### config.mk
export PLATFORM = asap7
export DESIGN_NAME = lcd_display_arbiter_flat
export DESIGN_NICKNAME = d
export VERILOG_FILES = /design/src/rtl/lcd_pkg.sv /design/src/rtl/lcd_display_arbiter_if.sv /design/src/rtl/lcd_bus_writer.sv /design/src/rtl/lcd_display_arbiter.sv /design/src/flat_wrapper.sv
export SDC_FILE = /design/constraint.sdc
export NUM_CORES = 1
export LEC_CHECK = 0
export BUFFER_PORTS_ARGS = -buffer_cell BUFx2_ASAP7_75t_R
export CAP_MARGIN = 15
export CORE_MARGIN = 2.5
export CORE_UTILIZATION = 50
export CORNER = TC
export DETAILED_ROUTE_END_ITERATION = 12
export PLACE_DENSITY = 0.75
export SETUP_SLACK_MARGIN = 15.0
export SLEW_MARGIN = 10
export SYNTH_ARGS = -nofsm -noshare
export SYNTH_HDL_FRONTEND = slang
export SYNTH_SLANG_ARGS = --single-unit
### constraint.sdc
# times in ps, capacitances in fF
create_clock -name clock -period 410 [get_ports clock]
set_input_delay 20.5 -clock clock [delete_from_list [all_inputs] [get_ports clock]]
set_output_delay 20.5 -clock clock [all_outputs]
set_load 0.5 [all_outputs]
### src/rtl/lcd_pkg.sv
// Shared constants, state encodings and small helpers for the character-LCD arbiter.
package lcd_pkg;

    localparam logic [7:0] LCD_CMD_FUNC_SET = 8'h38;
    localparam logic [7:0] LCD_CMD_DISP_ON  = 8'h0C;
    localparam logic [7:0] LCD_CMD_ENTRY    = 8'h06;
    localparam logic [7:0] LCD_CMD_CLEAR    = 8'h01;
    localparam logic [7:0] LCD_ADDR_LINE0   = 8'h80;
    localparam logic [7:0] LCD_ADDR_LINE1   = 8'hC0;
    localparam logic [7:0] LCD_CHAR_0       = 8'h30;
    localparam logic [7:0] LCD_CHAR_1       = 8'h31;

    typedef enum logic [2:0] {
        ST_INIT  = 3'd0,
        ST_IDLE  = 3'd1,
        ST_CLEAR = 3'd2,
        ST_ADDR  = 3'd3,
        ST_CHAR  = 3'd4,
        ST_FIN   = 3'd5
    } arb_state_e;

    typedef enum logic [1:0] {
        WR_IDLE  = 2'd0,
        WR_SETUP = 2'd1,
        WR_PULSE = 2'd2,
        WR_HOLD  = 2'd3
    } wr_phase_e;

    function automatic logic [7:0] init_cmd(input logic [1:0] idx);
        logic [7:0] cmd;
        case (idx)
            2'd0:    cmd = LCD_CMD_FUNC_SET;
            2'd1:    cmd = LCD_CMD_DISP_ON;
            2'd2:    cmd = LCD_CMD_ENTRY;
            default: cmd = LCD_CMD_CLEAR;
        endcase
        return cmd;
    endfunction

    function automatic logic [7:0] bit_char(input logic b);
        return b ? LCD_CHAR_1 : LCD_CHAR_0;
    endfunction

endpackage

### src/rtl/lcd_display_arbiter_if.sv
// Requester handshake plus LCD pin bundle; slave = arbiter side, master = requesters/pins side.
interface lcd_display_arbiter_if #(
    parameter int NUM_REQ = 4
);
    logic [NUM_REQ-1:0]    req_valid;
    logic [NUM_REQ-1:0]    req_line;
    logic [16*NUM_REQ-1:0] req_value;
    logic [NUM_REQ-1:0]    grant;
    logic [NUM_REQ-1:0]    done;
    logic                  busy;
    logic                  enable;
    logic [7:0]            lcd_data;
    logic                  rs;
    logic                  rw;
    logic                  on;

    modport slave (
        input  req_valid, req_line, req_value,
        output grant, done, busy, enable, lcd_data, rs, rw, on
    );

    modport master (
        output req_valid, req_line, req_value,
        input  grant, done, busy, enable, lcd_data, rs, rw, on
    );
endinterface

### src/rtl/lcd_bus_writer.sv
// SETUP / PULSE / HOLD timing engine for one LCD bus write; ready also rises in the
// last HOLD cycle so consecutive writes run back to back.
module lcd_bus_writer
    import lcd_pkg::*;
#(
    parameter int PULSE_CYCLES = 12,
    parameter int WAIT_CYCLES  = 2000,
    parameter int CLEAR_WAIT   = 80000
) (
    input  logic       clock,
    input  logic       reset,
    input  logic       start,
    input  logic [7:0] data,
    input  logic       rs_sel,
    input  logic       long_wait,
    output logic       ready,
    output logic       enable,
    output logic [7:0] lcd_data,
    output logic       rs
);

    localparam int MAX_CNT = (CLEAR_WAIT > PULSE_CYCLES) ? CLEAR_WAIT : PULSE_CYCLES;
    localparam int CNT_W   = $clog2(MAX_CNT + 1);

    wr_phase_e        phase_r, phase_n;
    logic [CNT_W-1:0] cnt_r, cnt_n;
    logic [7:0]       data_r, data_n;
    logic             rs_r, rs_n;
    logic             long_r, long_n;
    logic             enable_r, enable_n;

    assign ready    = (phase_r == WR_IDLE) || ((phase_r == WR_HOLD) && (cnt_r == CNT_W'(1)));
    assign enable   = enable_r;
    assign lcd_data = data_r;
    assign rs       = rs_r;

    // Phase sequencing and write latching.
    always_comb begin
        phase_n = phase_r;
        cnt_n   = cnt_r;
        data_n  = data_r;
        rs_n    = rs_r;
        long_n  = long_r;
        case (phase_r)
            WR_IDLE: begin
                if (start) begin
                    phase_n = WR_SETUP;
                    data_n  = data;
                    rs_n    = rs_sel;
                    long_n  = long_wait;
                end else begin
                    phase_n = WR_IDLE;
                end
            end
            WR_SETUP: begin
                phase_n = WR_PULSE;
                cnt_n   = CNT_W'(PULSE_CYCLES);
            end
            WR_PULSE: begin
                if (cnt_r == CNT_W'(1)) begin
                    phase_n = WR_HOLD;
                    cnt_n   = long_r ? CNT_W'(CLEAR_WAIT) : CNT_W'(WAIT_CYCLES);
                end else begin
                    cnt_n = cnt_r - CNT_W'(1);
                end
            end
            WR_HOLD: begin
                if (cnt_r == CNT_W'(1)) begin
                    if (start) begin
                        phase_n = WR_SETUP;
                        data_n  = data;
                        rs_n    = rs_sel;
                        long_n  = long_wait;
                    end else begin
                        phase_n = WR_IDLE;
                    end
                end else begin
                    cnt_n = cnt_r - CNT_W'(1);
                end
            end
            default: phase_n = WR_IDLE;
        endcase
        enable_n = (phase_n == WR_PULSE);
    end

    // Phase/counter state and registered bus pins.
    always_ff @(posedge clock) begin
        if (reset) begin
            phase_r  <= WR_IDLE;
            cnt_r    <= '0;
            data_r   <= 8'h00;
            rs_r     <= 1'b0;
            long_r   <= 1'b0;
            enable_r <= 1'b0;
        end else begin
            phase_r  <= phase_n;
            cnt_r    <= cnt_n;
            data_r   <= data_n;
            rs_r     <= rs_n;
            long_r   <= long_n;
            enable_r <= enable_n;
        end
    end

endmodule

### src/rtl/lcd_display_arbiter.sv
// Round-robin arbiter that owns the HD44780 bus: power-up init, then renders each granted
// 16-bit value as '0'/'1' characters. Optional LCD_CLEAR_ON_LINE0_EN clears before line-0 text.
module lcd_display_arbiter
    import lcd_pkg::*;
#(
    parameter int NUM_REQ      = 4,
    parameter int PULSE_CYCLES = 12,
    parameter int WAIT_CYCLES  = 2000,
    parameter int CLEAR_WAIT   = 80000
) (
    input  logic                  clock,
    input  logic                  reset,
    lcd_display_arbiter_if.slave  arb
);

    localparam int IDX_W = $clog2(NUM_REQ);

    arb_state_e         state_r, state_n;
    logic [2:0]         init_idx_r, init_idx_n;
    logic [IDX_W-1:0]   ptr_r, ptr_n;
    logic [IDX_W-1:0]   owner_r, owner_n;
    logic [15:0]        value_r, value_n;
    logic               line_r, line_n;
    logic [3:0]         bit_cnt_r, bit_cnt_n;
    logic               char_done_r, char_done_n;
    logic [NUM_REQ-1:0] grant_r, grant_n;
    logic [NUM_REQ-1:0] done_r, done_n;
    logic               busy_r, busy_n;

    logic               found_s;
    logic [IDX_W-1:0]   pick_s;
    logic               wr_start_s, wr_rs_s, wr_long_s, wr_ready_s;
    logic [7:0]         wr_data_s;

    lcd_bus_writer #(
        .PULSE_CYCLES (PULSE_CYCLES),
        .WAIT_CYCLES  (WAIT_CYCLES),
        .CLEAR_WAIT   (CLEAR_WAIT)
    ) u_writer (
        .clock     (clock),
        .reset     (reset),
        .start     (wr_start_s),
        .data      (wr_data_s),
        .rs_sel    (wr_rs_s),
        .long_wait (wr_long_s),
        .ready     (wr_ready_s),
        .enable    (arb.enable),
        .lcd_data  (arb.lcd_data),
        .rs        (arb.rs)
    );

    assign arb.grant = grant_r;
    assign arb.done  = done_r;
    assign arb.busy  = busy_r;
    assign arb.rw    = 1'b0;
    assign arb.on    = 1'b1;

    // First asserted requester at or after the pointer, wrapping around.
    always_comb begin
        int idx;
        found_s = 1'b0;
        pick_s  = '0;
        idx     = 0;
        for (int k = 0; k < NUM_REQ; k++) begin
            idx = int'(ptr_r) + k;
            if (idx >= NUM_REQ) begin
                idx = idx - NUM_REQ;
            end else begin
                idx = idx;
            end
            if (!found_s && arb.req_valid[idx]) begin
                found_s = 1'b1;
                pick_s  = IDX_W'(idx);
            end else begin
                found_s = found_s;
            end
        end
    end

    // Next-state, write requests and registered-output next values.
    always_comb begin
        state_n     = state_r;
        init_idx_n  = init_idx_r;
        ptr_n       = ptr_r;
        owner_n     = owner_r;
        value_n     = value_r;
        line_n      = line_r;
        bit_cnt_n   = bit_cnt_r;
        char_done_n = char_done_r;
        grant_n     = '0;
        done_n      = '0;
        busy_n      = 1'b1;
        wr_start_s  = 1'b0;
        wr_data_s   = 8'h00;
        wr_rs_s     = 1'b0;
        wr_long_s   = 1'b0;
        case (state_r)
            ST_INIT: begin
                if (wr_ready_s) begin
                    if (init_idx_r < 3'd4) begin
                        wr_start_s = 1'b1;
                        wr_data_s  = init_cmd(init_idx_r[1:0]);
                        wr_long_s  = (init_idx_r == 3'd3);
                        init_idx_n = init_idx_r + 3'd1;
                    end else begin
                        state_n = ST_IDLE;
                        busy_n  = 1'b0;
                    end
                end else begin
                    state_n = ST_INIT;
                end
            end
            // FIN arbitrates too so a new grant can follow done immediately.
            ST_IDLE, ST_FIN: begin
                busy_n = 1'b0;
                if (found_s) begin
                    grant_n[pick_s] = 1'b1;
                    owner_n         = pick_s;
                    value_n         = arb.req_value[16*int'(pick_s) +: 16];
                    line_n          = arb.req_line[pick_s];
                    ptr_n           = (pick_s == IDX_W'(NUM_REQ - 1)) ? '0 : pick_s + IDX_W'(1);
                    busy_n          = 1'b1;
`ifdef LCD_CLEAR_ON_LINE0_EN
                    state_n         = arb.req_line[pick_s] ? ST_ADDR : ST_CLEAR;
`else
                    state_n         = ST_ADDR;
`endif
                end else begin
                    state_n = ST_IDLE;
                end
            end
`ifdef LCD_CLEAR_ON_LINE0_EN
            ST_CLEAR: begin
                if (wr_ready_s) begin
                    wr_start_s = 1'b1;
                    wr_data_s  = LCD_CMD_CLEAR;
                    wr_long_s  = 1'b1;
                    state_n    = ST_ADDR;
                end else begin
                    state_n = ST_CLEAR;
                end
            end
`endif
            ST_ADDR: begin
                if (wr_ready_s) begin
                    wr_start_s  = 1'b1;
                    wr_data_s   = line_r ? LCD_ADDR_LINE1 : LCD_ADDR_LINE0;
                    state_n     = ST_CHAR;
                    bit_cnt_n   = 4'd15;
                    char_done_n = 1'b0;
                end else begin
                    state_n = ST_ADDR;
                end
            end
            ST_CHAR: begin
                if (wr_ready_s) begin
                    if (!char_done_r) begin
                        wr_start_s = 1'b1;
                        wr_rs_s    = 1'b1;
                        wr_data_s  = bit_char(value_r[bit_cnt_r]);
                        if (bit_cnt_r == 4'd0) begin
                            char_done_n = 1'b1;
                        end else begin
                            bit_cnt_n = bit_cnt_r - 4'd1;
                        end
                    end else begin
                        state_n         = ST_FIN;
                        done_n[owner_r] = 1'b1;
                        busy_n          = 1'b0;
                    end
                end else begin
                    state_n = ST_CHAR;
                end
            end
            default: begin
                state_n    = ST_INIT;
                init_idx_n = 3'd0;
            end
        endcase
    end

    // FSM state, transaction context and registered handshake outputs.
    always_ff @(posedge clock) begin
        if (reset) begin
            state_r     <= ST_INIT;
            init_idx_r  <= 3'd0;
            ptr_r       <= '0;
            owner_r     <= '0;
            value_r     <= 16'h0000;
            line_r      <= 1'b0;
            bit_cnt_r   <= 4'd0;
            char_done_r <= 1'b0;
            grant_r     <= '0;
            done_r      <= '0;
            busy_r      <= 1'b1;
        end else begin
            state_r     <= state_n;
            init_idx_r  <= init_idx_n;
            ptr_r       <= ptr_n;
            owner_r     <= owner_n;
            value_r     <= value_n;
            line_r      <= line_n;
            bit_cnt_r   <= bit_cnt_n;
            char_done_r <= char_done_n;
            grant_r     <= grant_n;
            done_r      <= done_n;
            busy_r      <= busy_n;
        end
    end

endmodule

### src/flat_wrapper.sv
// flat-port wrapper written by rule: the top's interface ports become plain ports
module lcd_display_arbiter_flat import lcd_pkg::*;
#(
    parameter int NUM_REQ      = 4,
    parameter int PULSE_CYCLES = 12,
    parameter int WAIT_CYCLES  = 2000,
    parameter int CLEAR_WAIT   = 80000
)
  (clock, reset, arb_req_valid, arb_req_line, arb_req_value, arb_grant, arb_done, arb_busy, arb_enable, arb_lcd_data, arb_rs, arb_rw, arb_on);
  lcd_display_arbiter_if #(.NUM_REQ(NUM_REQ)) arb_i ();
  input  logic clock;
  input  logic reset;
  input wire logic [$bits(arb_i.req_valid)-1:0] arb_req_valid;
  input wire logic [$bits(arb_i.req_line)-1:0] arb_req_line;
  input wire logic [$bits(arb_i.req_value)-1:0] arb_req_value;
  output wire logic [$bits(arb_i.grant)-1:0] arb_grant;
  output wire logic [$bits(arb_i.done)-1:0] arb_done;
  output wire logic [$bits(arb_i.busy)-1:0] arb_busy;
  output wire logic [$bits(arb_i.enable)-1:0] arb_enable;
  output wire logic [$bits(arb_i.lcd_data)-1:0] arb_lcd_data;
  output wire logic [$bits(arb_i.rs)-1:0] arb_rs;
  output wire logic [$bits(arb_i.rw)-1:0] arb_rw;
  output wire logic [$bits(arb_i.on)-1:0] arb_on;
  assign arb_i.req_valid = arb_req_valid;
  assign arb_i.req_line = arb_req_line;
  assign arb_i.req_value = arb_req_value;
  assign arb_grant = arb_i.grant;
  assign arb_done = arb_i.done;
  assign arb_busy = arb_i.busy;
  assign arb_enable = arb_i.enable;
  assign arb_lcd_data = arb_i.lcd_data;
  assign arb_rs = arb_i.rs;
  assign arb_rw = arb_i.rw;
  assign arb_on = arb_i.on;
  lcd_display_arbiter #(.NUM_REQ(NUM_REQ), .PULSE_CYCLES(PULSE_CYCLES), .WAIT_CYCLES(WAIT_CYCLES), .CLEAR_WAIT(CLEAR_WAIT)) u_core (.clock(clock), .reset(reset), .arb(arb_i));
endmodule
Word-level counts from Yosys, hierarchy flattened
Cells that the tools add are included.
{"block": "op_classes", "bitwise_logic": 6, "n_lt_le_gt_ge": 14, "n_reduce_logical": 28, "shifts": 1, "n_eq_ne": 23, "n_mux": 93, "addsub": 11}
{"operator": "< comparator 32 x 4 -> 1 bit, second input constant", "n": 4}
{"operator": "2-to-1 mux 32 bit", "n": 4}
{"operator": "greater-or-equal comparator 32 x 4 -> 1 bit, second input constant", "n": 3}
{"operator": "subtractor 32 x 4 -> 32 bit, second input constant", "n": 3}
{"operator": "indexed part select 64 x 7 -> 16 bit", "n": 1}
{"operator": "2-to-1 mux 8 bit", "n": 7}
{"operator": "2-to-1 mux 17 bit", "n": 3}
{"operator": "case mux 17 bit (3 select lines)", "n": 1}
{"operator": "2-to-1 mux 1 bit", "n": 38}
{"operator": "case mux 8 bit (3 select lines)", "n": 1}
{"operator": "2-to-1 mux 3 bit", "n": 7}
{"operator": "case mux 6 bit (3 select lines)", "n": 1}
{"operator": "equality test 17 x 1 -> 1 bit, second input constant", "n": 1}
{"operator": "subtractor 17 x 1 -> 17 bit, second input constant", "n": 1}
{"operator": "2-to-1 mux 2 bit", "n": 8}
{"operator": "2-to-1 mux 4 bit", "n": 4}
{"operator": "case mux 8 bit (2 select lines)", "n": 1}
{"operator": "!= test 2 bit, second input constant", "n": 6}
{"operator": "case mux 3 bit (4 select lines)", "n": 1}
{"operator": "binary-select mux 1 bit (select 2 bit)", "n": 5}
{"operator": "equality test 2 bit, second input constant", "n": 5}
{"operator": "case mux 2 bit (4 select lines)", "n": 1}
{"operator": "case mux 4 bit (2 select lines)", "n": 1}
{"operator": "AND reduction 2 bit", "n": 4}
{"operator": "other kinds (38)", "n": 65}
{"block": "totals", "out_inout_bits": 21, "regBits": 71, "elab_cells": 193, "in_bits": 74}

Longest topological paths before layout
Gate-level depths: netlist of run 1.
{"block": "logic_depth", "word_depth": 19, "ltp_mapped": 9, "mapped_depth_nobuf": 6}

Modules after synthesis
From an unflattened synthesis of run 1, not the netlist that was laid out.
{"block": "unflattened", "hier_cells": 526, "area_unflattened_um2": 64.283}
{"mod": "lcd_display_arbiter", "area_each_um2": 38.695, "cells_per_inst": 322, "instances": 1, "seq_area_each_um2": 11.956}
{"mod": "lcd_bus_writer", "area_each_um2": 25.588, "cells_per_inst": 204, "instances": 1, "seq_area_each_um2": 8.748}

Worst setup path before layout of run 1
OpenSTA, ideal clock, no wires.
{"block": "synth_timing", "kind": "flip-flop to flip-flop", "from": "reg u_core.u_writer.cnt_r[8]", "to": "reg u_core.init_idx_r[2]", "stages_incl_launch_ff": 8, "n_path_buf": 1, "setup_time_ps": 20.3, "period_less_slack_ps": 316.8, "setup_slack_ps": 93.2, "required_time_ps": 389.7, "arrival_ps": 296.5, "cell_sequence": "DFFHQNx1 > AND5x2 > AND5x2 > AOI22x1 > BUFx6f > OR4x1 > OA21x2 > NOR2x2"}
{"block": "synth_via", "elab_chain_len": 5}
{"element": "start, declared", "line": "lcd_bus_writer.sv:26", "source": "logic [CNT_W-1:0] cnt_r, cnt_n;"}
{"element": "start signal, assigned", "line": "lcd_bus_writer.sv:97", "source": "cnt_r <= cnt_n;"}
{"element": "equality test 17 x 1 -> 1 bit", "line": "lcd_bus_writer.sv:32", "source": "assign ready = (phase_r == WR_IDLE) || ((phase_r == WR_HOLD) && (cnt_r == CNT_W'(1)));"}
{"element": "logical AND 1 bit", "line": "lcd_bus_writer.sv:32"}
{"element": "logical OR 1 bit", "line": "lcd_bus_writer.sv:32"}
{"element": "!= test 2 bit (no line)"}
{"element": "AND reduction 3 bit (no line)"}
{"element": "end signal, assigned", "line": "lcd_display_arbiter.sv:198", "source": "init_idx_r <= init_idx_n;"}
{"element": "end, declared", "line": "lcd_display_arbiter.sv:19", "source": "logic [2:0] init_idx_r, init_idx_n;"}
No other way between the ends.
A chain may end at the register's enable or synchronous reset.

Worst setup path in the final report of run 1
{"block": "layout_timing", "from": "reg u_core.u_writer.cnt_r[8]", "to": "reg u_core.bit_cnt_r[2]"}
{"block": "layout_via", "elab_chain_len": 5, "elab_cells_between_ends": 6, "cone_classes": "3 x eq/ne; 3 x reduce/logical"}
{"element": "equality test 17 x 1 -> 1 bit (*)", "line": "lcd_bus_writer.sv:32"}
{"element": "logical AND 1 bit (*)", "line": "lcd_bus_writer.sv:32"}
{"element": "logical OR 1 bit (*)", "line": "lcd_bus_writer.sv:32"}
{"element": "!= test 2 bit (no line)"}
{"element": "AND reduction 5 bit (no line) (*)"}
{"element": "end signal, assigned", "line": "lcd_display_arbiter.sv:203", "source": "bit_cnt_r <= bit_cnt_n;"}
{"element": "end, declared", "line": "lcd_display_arbiter.sv:24", "source": "logic [3:0] bit_cnt_r, bit_cnt_n;"}
Mark *: on every way between the ends. The rest lies on a longest branch, timed or not.

==> results of run 1 <==
-- sequential cells by signal, indices dropped and copies added (netlist names) --
name	count
u_core.bit_cnt_r	4
u_core.arb.grant	4
u_core.u_writer.lcd_data	7
u_core.u_writer.long_r	1
u_core.u_writer.phase_r	2
u_core.u_writer.rs	1
u_core.owner_r	2
u_core.u_writer.enable	1
u_core.value_r	16
u_core.char_done_r	1
u_core.init_idx_r	3
u_core.u_writer.cnt_r	17
u_core.state_r	3
u_core.line_r	1
u_core.arb.done	4
u_core.arb.busy	1
u_core.ptr_r	2
-- critical path: cells and delay by family, from the launching register on --
family	cells	cell delay, ps
flip-flops	1	79
AND/OR/NAND/NOR	3	136
AO/OA/AOI/OAI	3	140
-- final cells by class --
type	instances	area share (%)
Multi-Input combinational cell	332	49.26
Sequential cell	70	28.68
Timing Repair Buffer	115	11.90
Inverter	65	3.994
Tap cell	80	3.277
Clock buffer	12	2.356
Clock inverter	4	0.4097
Tie cell	2	0.1229
-- cells in the final DEF (no fill, tap or decap), types with 5 or more instances in the layout --
cell,count
BUFx3,6
AO221x1,18
INVx1,65
OAI21x1,5
OR4x1,6
BUFx2,109
AND3x1,13
NAND2x1,23
AO21x1,36
OR2x2,12
AND4x1,6
AOI21x1,21
DFFHQNx1,70
AND2x2,77
OA211x2,17
BUFx4,9
OR3x1,10
AO32x1,6
NOR2x1,7
OA21x2,37
-- synthesized netlist by cell type --
cell type   n  area [um^2]
AOI21x1    21        2.449
AO221x1    18        2.624
OR4x1       6       0.6124
NAND3x2     1       0.2916
OR3x1      10       0.8748
TIEHIx1     1      0.04374
AND5x1      4       0.4666
AND2x2     77        6.736
AOI211x1    2       0.3499
XOR2x2      2       0.3208
OA22x2      1       0.1458
XNOR2x2     3       0.4811
OAI22x1     3       0.4374
AND4x2      3       0.3499
OR5x1       4       0.4666
OA211x2    17        1.983
AO21x1     36        3.149
OAI21x1     5       0.5832
NAND2x1    23        2.012
BUFx2      24        1.750
AND5x2      2       0.5832
AO32x1      6       0.6998
AO31x2      3       0.6998
AO22x2      1       0.1458
AND3x1     13        1.137
NOR2x2      2       0.2916
AND4x1      6       0.6124
AOI22x1     1       0.1458
DFFHQNx1   70        20.41
OA21x2     37        3.776
AO21x2      1       0.1021
OA222x2     1       0.1750
OR2x2      12        1.050
INVx1      65        2.843
BUFx6f      1       0.1458
TIELOx1     1      0.04374
NOR3x1      1       0.1604
BUFx3       3       0.2624
AOI221x1    2       0.4082
NOR2x1      7       0.6124
AO22x1      1       0.1312
-- worst paths after layout --
check,start,depth (start not counted),to
worst max-delay path,u_core.u_writer.cnt_r[8]$_SDFFE_PP0P_,6,u_core.bit_cnt_r[2]$_SDFFE_PP0P_
worst min-delay path,arb_req_value[36],3,u_core.value_r[4]$_SDFFE_PP0P_
worst max register to register,u_core.u_writer.cnt_r[8]$_SDFFE_PP0P_,6,u_core.bit_cnt_r[2]$_SDFFE_PP0P_
worst min register to register,u_core.u_writer.lcd_data[7]$_SDFFE_PP0P_,3,u_core.u_writer.lcd_data[7]$_SDFFE_PP0P_
-- layer usage --
metal / global-route usage [%] / wire length [um] / vias to the layer above
M5: 3.086 / 79 / 0
M7: 0 / 0 / -
M3: 10.48 / 553 / 307
M6: 0 / 0 / 0
M2: 12.83 / 502 / 2464
M1: - / - / 1917
M4: 4.369 / 210 / 48
-- logic make-up after synthesis --
family / after synthesis / share of synthesized area, %
compound gates: 156 / 29.73
xor+xnor: 5 / 1.324
buf+inv: 93 / 8.257
flops: 70 / 33.70
other cells: 2 / 0.1444
simple gates: 171 / 26.84
-- report_power, final --
part | leakage [nW] | switching (mW) | internal, mW
sequential | 15.4 | 0.0460 | 0.286
combinational | 48.0 | 0.239 | 0.248
clock | 2.54 | 0.0735 | 0.0821
-- metrics by stage --
stage | power [mW] | area, um^2 | util (%) | cells | hold slack, ps
2_1_floorplan | 0.7702 | 60.57 | - | 497 | 49.98
3_3_place_gp | 0.8166 | 67.97 | 57.41 | 647 | 58.41
3_5_place_dp | 0.8244 | 67.97 | 57.41 | 647 | 59.92
4_1_cts | 0.9757 | 71.18 | 60.12 | 680 | 3.113
5_1_grt | 1.012 | 71.18 | 60.12 | 680 | 1.747
6_report | 0.9755 | 71.18 | 60.12 | 680 | 3.556
==> results.cfg, run 1 <==
[sta]
slew_viol_final = 0
timing.final.hold_violations = 0
period_needed_ps = 362.6
fin_ws_ps = 47.45
setup_violations = 0
setup_tns_ps = 0
finalCritPeriodShare_pct = 88.43
finClkSkew_ps = 4.229
tightest_slew_ps = 137.5
rsz0062_at_grt = false
fmax_mhz = 2758
relSlewSlack_pct = 57.04

[worst_setup_path]
rrSetupSlack_ps = 47
cp_slowest_cell = DFFHQNx1
critPathKind = flop to flop
crit_path_frequent_cell = AND5x2
start_kind = flop
worst-endpoint-required_ps = 467
slowest_delay_ps = 79
cp-end-kind = flop
worstPathArrival_ps = 420
crit_chain = AND5x2, AND5x2, AOI22x1, AO21x2, OR4x1, OA211x2
path_max_fanout = 15

[synthesis]
yosys_register_bits = 70
synth_area_per_cell_um2 = 0.1219
syn_area_um2 = 60.57
yosysSeqAreaShare_pct = 33.70
postSynthCellCount = 497
synth_fp_nets = 571
yosys_warnings = 1
yosysUniqueCellTypes = 41

[clocking]
cts_tree = done
cts_hold_buf = 17
cts_setup_buffers = 0
clk_pin_slew_ps = 23
numCtsBuffers = 9
cts.repair.resized = 0
cts_max_level = 3
cts.sinks = 70
insertion_delay_ps = 63
clockBufferDepth = 2
root_buffer = BUFx4

[die]
io_pins = 95
die_w_um = 16.01
rows = 40
initial_utilization_pct = 51.16
fp.dieArea_um2 = 256.2
die-height_um = 16.01
core-area_um2 = 118.4

[route]
drt_first_iter_violations = 141
routed_via_density = 6.965
wl_per_cell_um = 1.978
remaining_drc_errors = 0
firstDrtPassIters = 4
drt_wl_total_um = 1345
ant_nets = 0
num_vias = 4736

[place]
io_buffers = 92
gp_congestion = 0.5482
pre_cts_slack_ps = 56.53
dp_hpwl_um = 1056

[global_route]
grt_pass1_wl_um = 2139
grt_overflow = 0
grt.total_usage_pct = 6.205
grt_pass1_vias = 4469
grt_max_degree = 39

[hold_path]
hold_path_class = primary input to flop

[finish]
drive_gt1_share_pct = 49.00
multi_input_area_um2 = 35.06
fin_nets = 669
seqCellArea_um2 = 20.41
area_growth_pct = 17.53
diodes = 0
nFillCells = 620

[run_status]
status = finished clean

[job]
maxCapViolations = 0

[power_and_ir_drop]
ir_worst_vdd_mv = 7.044
pwr_density_cell_nw_per_um2 = 13700
p_leak_nw = 66.02
(Power assumes the default switching activity.)
==> run 2: changes to the inputs <==
--- a/config.mk
+++ b/config.mk
@@ -7,11 +7,10 @@
 export LEC_CHECK = 0
 export BUFFER_PORTS_ARGS = -buffer_cell BUFx2_ASAP7_75t_R
 export CAP_MARGIN = 15
-export CORE_MARGIN = 2.5
-export CORE_UTILIZATION = 50
+export CORE_UTILIZATION = 56
 export CORNER = TC
 export DETAILED_ROUTE_END_ITERATION = 12
-export PLACE_DENSITY = 0.75
+export PLACE_DENSITY = 0.82
 export SETUP_SLACK_MARGIN = 15.0
 export SLEW_MARGIN = 10
 export SYNTH_ARGS = -nofsm -noshare
==> results.cfg, run 2 (synthesized netlist as in run 1, its figures left out) <==
[finish]
final_cell_mix = 122 x BUFx2, 77 x AND2x2, 70 x DFFHQNx1, 65 x INVx1, 37 x OA21x2
seqCellArea_um2 = 20.41
largest_reg_flops = 17
top_register = u_core.u_writer.cnt_r
layout_commonest_cell = BUFx2
area_growth_pct = 17.16
nFillCells = 525
fin_nets = 670
drive_gt1_share_pct = 49.08
multi_input_area_um2 = 35.06
final_cells = 677
diodes = 0

[clocking]
root_buffer = BUFx2
cts_tree = done
cts.repair.resized = 0
clk_pin_slew_ps = 34
cts_hold_buf = 18
cts_setup_buffers = 0
clockBufferDepth = 2
cts.sinks = 70
numCtsBuffers = 9
insertion_delay_ps = 66
cts_max_level = 3

[worst_setup_path]
r2r_start = u_core.u_writer.cnt_r[8]$_SDFFE_PP0P_
cp-endpoint = u_core.bit_cnt_r[2]$_SDFFE_PP0P_
critPathKind = flop to flop
cp_slowest_cell = DFFHQNx1
path_max_fanout = 17
slowest_delay_ps = 82
cp-end-kind = flop
ff2ff_path_depth = 6
crit_path_frequent_cell = AND5x2
crit_family = compound AO/OA/AOI/OAI gates
r2r-end = u_core.bit_cnt_r[2]$_SDFFE_PP0P_
worst-path-buf-inv = 0
worst-endpoint-required_ps = 472
startpoint = u_core.u_writer.cnt_r[8]$_SDFFE_PP0P_
rrSetupSlack_ps = 39
worstPathArrival_ps = 433
start_kind = flop
cp_num_cells = 6
crit_chain = AND5x2, AND5x2, AOI22x1, AO21x2, OR4x1, OA211x2

[run_status]
status = finished clean

[route]
firstDrtPassIters = 4
remaining_drc_errors = 0
num_vias = 4706
ant_nets = 0
drt_wl_total_um = 1187
drt_first_iter_violations = 69
routed_via_density = 6.951
wl_per_cell_um = 1.753

[die]
initial_utilization_pct = 56.93
rows = 38
die_w_um = 12.40
fp.dieArea_um2 = 153.7
core-area_um2 = 106.4
die-height_um = 12.40
io_pins = 95

[sta]
holdWs_ps = 5.783
rsz0062_at_grt = false
tightest_slew_ps = 151.6
fin_ws_ps = 38.69
setup_tns_ps = 0
timing.final.hold_violations = 0
setup_violations = 0
relSlewSlack_pct = 52.62
finClkSkew_ps = 8.069
finalCritPeriodShare_pct = 90.56
fmax_mhz = 2693
period_needed_ps = 371.3
slew_viol_final = 0

[global_route]
grt_max_degree = 39
grt_overflow = 0
grt_pass1_vias = 4540
grt.total_usage_pct = 9.736
grt_pass1_wl_um = 1963

[hold_path]
min_from = reset
hold_path_class = primary input to flop

[place]
dp.cells = 643
gp_congestion = 0.5743
io_buffers = 92
pre_cts_slack_ps = 46.33
dp_hpwl_um = 908.3

[power_and_ir_drop]
pwr_density_cell_nw_per_um2 = 13570
ir_worst_vdd_mv = 8.376
p_leak_nw = 65.77

[job]
maxCapViolations = 0
[run 2: changes by cell type in the layout (fill, tap and decap cells not counted)]
cell | previous run | this run
BUFx4 | 9 | 0
BUFx10 | 1 | 2
BUFx4f | 1 | 0
BUFx2 | 109 | 122
INVx3 | 4 | 1
[run 2: cell type report]
class | instances | area share [%]
sequential | 70 | 28.77
tap | 76 | 3.123
clock buffer | 15 | 2.424
inverter | 65 | 4.007
tie | 2 | 0.1233
clock inverter | 1 | 0.1027
timing repair buffer | 116 | 12.04
multi-input combinational | 332 | 49.41
[run 2: stage by stage]
step | power (mW) | area, um^2 | utilization (%)
floorplan | 0.7702 | 60.57 | -
global placement | 0.8157 | 67.86 | 63.79
detailed placement | 0.8237 | 67.86 | 63.79
CTS | 0.9626 | 70.96 | 66.71
global route | 0.9965 | 70.96 | 66.71
finish | 0.9627 | 70.96 | 66.71
[run 2: how the worst min path moves through the flow]
stage / end / slack [ps] / cells past startpoint
after CTS: u_core.u_writer.cnt_r[5]$_SDFFE_PP0P_ / 3 / 4
after global routing: u_core.u_writer.cnt_r[5]$_SDFFE_PP0P_ / 2 / 4
after global placement: u_core.u_writer.cnt_r[5]$_SDFFE_PP0P_ / 62 / 3
final: u_core.u_writer.cnt_r[5]$_SDFFE_PP0P_ / 6 / 4
after floorplan: u_core.line_r$_SDFFE_PP0P_ / 50 / 2
after detailed placement: u_core.u_writer.cnt_r[5]$_SDFFE_PP0P_ / 64 / 3
[run 2: where the power goes]
part	switching, mW	total, mW	internal [mW]
clock network	0.0698	0.144	0.0744
logic	0.238	0.487	0.248
registers	0.0459	0.332	0.286
total	0.354	0.963	0.609
[run 2: per-layer routing]
metal | GRT usage (%) | wire length (um)
M7 | 0 | 0
M3 | 18.83 | 538
M2 | 20.98 | 455
M6 | 0 | 0
M5 | 3.892 | 55
M4 | 4.263 | 138
[run 2: worst register-to-register path, stage by stage (launching register included)]
cell      delay, ps
DFFHQNx1         82
AND5x2           45
AND5x2           53
AOI22x1          62
AO21x2           54
OR4x1            38
OA211x2          35
==> run 3: changes to the inputs <==
--- a/config.mk
+++ b/config.mk
@@ -7,8 +7,10 @@
 export LEC_CHECK = 0
 export BUFFER_PORTS_ARGS = -buffer_cell BUFx2_ASAP7_75t_R
 export CAP_MARGIN = 15
+export CORE_MARGIN = 0.5
 export CORE_UTILIZATION = 56
 export CORNER = TC
+export CTS_CLUSTER_SIZE = 12
 export DETAILED_ROUTE_END_ITERATION = 12
 export PLACE_DENSITY = 0.82
 export SETUP_SLACK_MARGIN = 15.0
==> constraint.sdc (replaced) <==
# times in ps, capacitances in fF
create_clock -name clock -period 410 [get_ports clock]
set_input_delay 41 -clock clock [delete_from_list [all_inputs] [get_ports clock]]
set_output_delay 41 -clock clock [all_outputs]
set_load 0.5 [all_outputs]
==> results.cfg, run 3 (synthesized netlist as in run 1, its figures left out) <==
[clocking]
cts_setup_buffers = 0
cts.sinks = 70
clk_pin_slew_ps = 33
cts.repair.resized = 0
cts_max_level = 3
root_buffer = BUFx2
cts_tree = done
insertion_delay_ps = 65
numCtsBuffers = 9
clockBufferDepth = 2
cts_hold_buf = 0

[route]
ant_nets = 0
firstDrtPassIters = 4
wl_per_cell_um = 1.737
remaining_drc_errors = 0
drt_wl_total_um = 1145
routed_via_density = 7.023
drt_first_iter_violations = 139
num_vias = 4628

[hold_path]
min_path_cells = 2
hold_path_class = primary input to flop

[finish]
top_register = u_core.u_writer.cnt_r
nFillCells = 587
fin_nets = 652
largest_reg_flops = 17
post-route-util_pct = 65.31
drive_gt1_share_pct = 47.51
multi_input_area_um2 = 35.06
diodes = 0
final_cell_mix = 103 x BUFx2, 77 x AND2x2, 70 x DFFHQNx1, 65 x INVx1, 37 x OA21x2
area_growth_pct = 14.11
finalInstanceArea_um2 = 69.11
seqCellArea_um2 = 20.41
layout_commonest_cell = BUFx2

[worst_setup_path]
crit_family = compound AO/OA/AOI/OAI gates
worstPathArrival_ps = 423
critPathKind = flop to flop
crit_chain = AND5x2, AND5x2, AOI22x1, AO21x2, OR4x1, OA211x2
cp-end-kind = flop
ff2ff_path_depth = 6
crit_path_frequent_cell = AND5x2
worst-endpoint-required_ps = 472
cp_slowest_cell = DFFHQNx1
slowest_delay_ps = 81
cp_num_cells = 6
worst-path-buf-inv = 0
path_max_fanout = 16
start_kind = flop

[global_route]
grt.total_usage_pct = 11.45
grt_max_degree = 39
grt_overflow = 0
grt_pass1_wl_um = 1907
grt_pass1_vias = 4422

[die]
core-area_um2 = 105.8
initial_utilization_pct = 57.23
die_w_um = 11.40
rows = 38
io_pins = 95
die-height_um = 11.40
fp.dieArea_um2 = 129.9

[sta]
period_needed_ps = 360.6
setup_violations = 0
setup_tns_ps = 0
rsz0062_at_grt = false
tightest_slew_ps = 135.2
finalCritPeriodShare_pct = 87.94
finClkSkew_ps = 6.932
timing.final.hold_violations = 0
fmax_mhz = 2773
holdWs_ps = 6.564
slew_viol_final = 0
relSlewSlack_pct = 57.74

[power_and_ir_drop]
p_total_mw = 0.9245
p_leak_nw = 63.57
ir_worst_vdd_mv = 6.455
pwr_density_cell_nw_per_um2 = 13380

[place]
gp_congestion = 0.5940
dp_hpwl_um = 891.8
io_buffers = 92
placed_cell_area_um2 = 67.86

[job]
maxCapViolations = 0

[run_status]
status = finished clean
## run 3: cell count changes in the layout (fill, tap and decap cells not counted), sizes merged
cell / delta
BUF: -20
INV: +2
## run 3: final timing paths
kind / startpoint / to / slack, ps
max reg2reg: u_core.u_writer.cnt_r[8]$_SDFFE_PP0P_ / u_core.bit_cnt_r[1]$_SDFFE_PP0P_ / 49
max: u_core.u_writer.cnt_r[8]$_SDFFE_PP0P_ / u_core.bit_cnt_r[1]$_SDFFE_PP0P_ / 49
min: reset / u_core.u_writer.cnt_r[12]$_SDFFE_PP0P_ / 7
min reg2reg: u_core.u_writer.lcd_data[7]$_SDFFE_PP0P_ / u_core.u_writer.lcd_data[7]$_SDFFE_PP0P_ / 65
## run 3: worst reg2reg max path, delay by kind of cell, from the launching register on
family             cells  stage delay (ps)
AOI/OAI and AO/OA      3              143
DFF                    1               81
and+or+nand+nor        3              137
## run 3: layout make-up
class | count | share of cell area [%]
multi-input cells | 332 | 50.74
flip-flops and latches | 70 | 29.54
repair buffers | 98 | 10.46
inverters | 65 | 4.114
well taps | 76 | 3.207
clock buffers | 13 | 1.498
clock inverters | 3 | 0.3165
tie cells | 2 | 0.1266
## run 3: through the flow
step / setup slack [ps] / cells
after floorplan: 93.18 / 497
after global placement: 61.32 / 643
after detailed placement: 54.44 / 643
after CTS: 49.98 / 659
after global routing: 37.81 / 659
final: 49.43 / 659
## run 3: report_power, final
part	total (mW)	switching [mW]	leakage (nW)	internal, mW
Sequential	0.333	0.0471	15.4	0.286
Combinational	0.483	0.237	46.9	0.246
Clock	0.108	0.0697	1.25	0.0384
Total	0.924	0.354	63.6	0.570
## run 3: metal layers
layer	up-vias	wire length, um	share of wire [%]	global-route usage (%)
M1	1883	-	-	-
M2	2399	449	39	27.02
M3	303	550	48	22.06
M4	43	120	10	3.231
M5	0	25	2.2	3.568
M6	0	0	0	0
M7	-	0	0	0
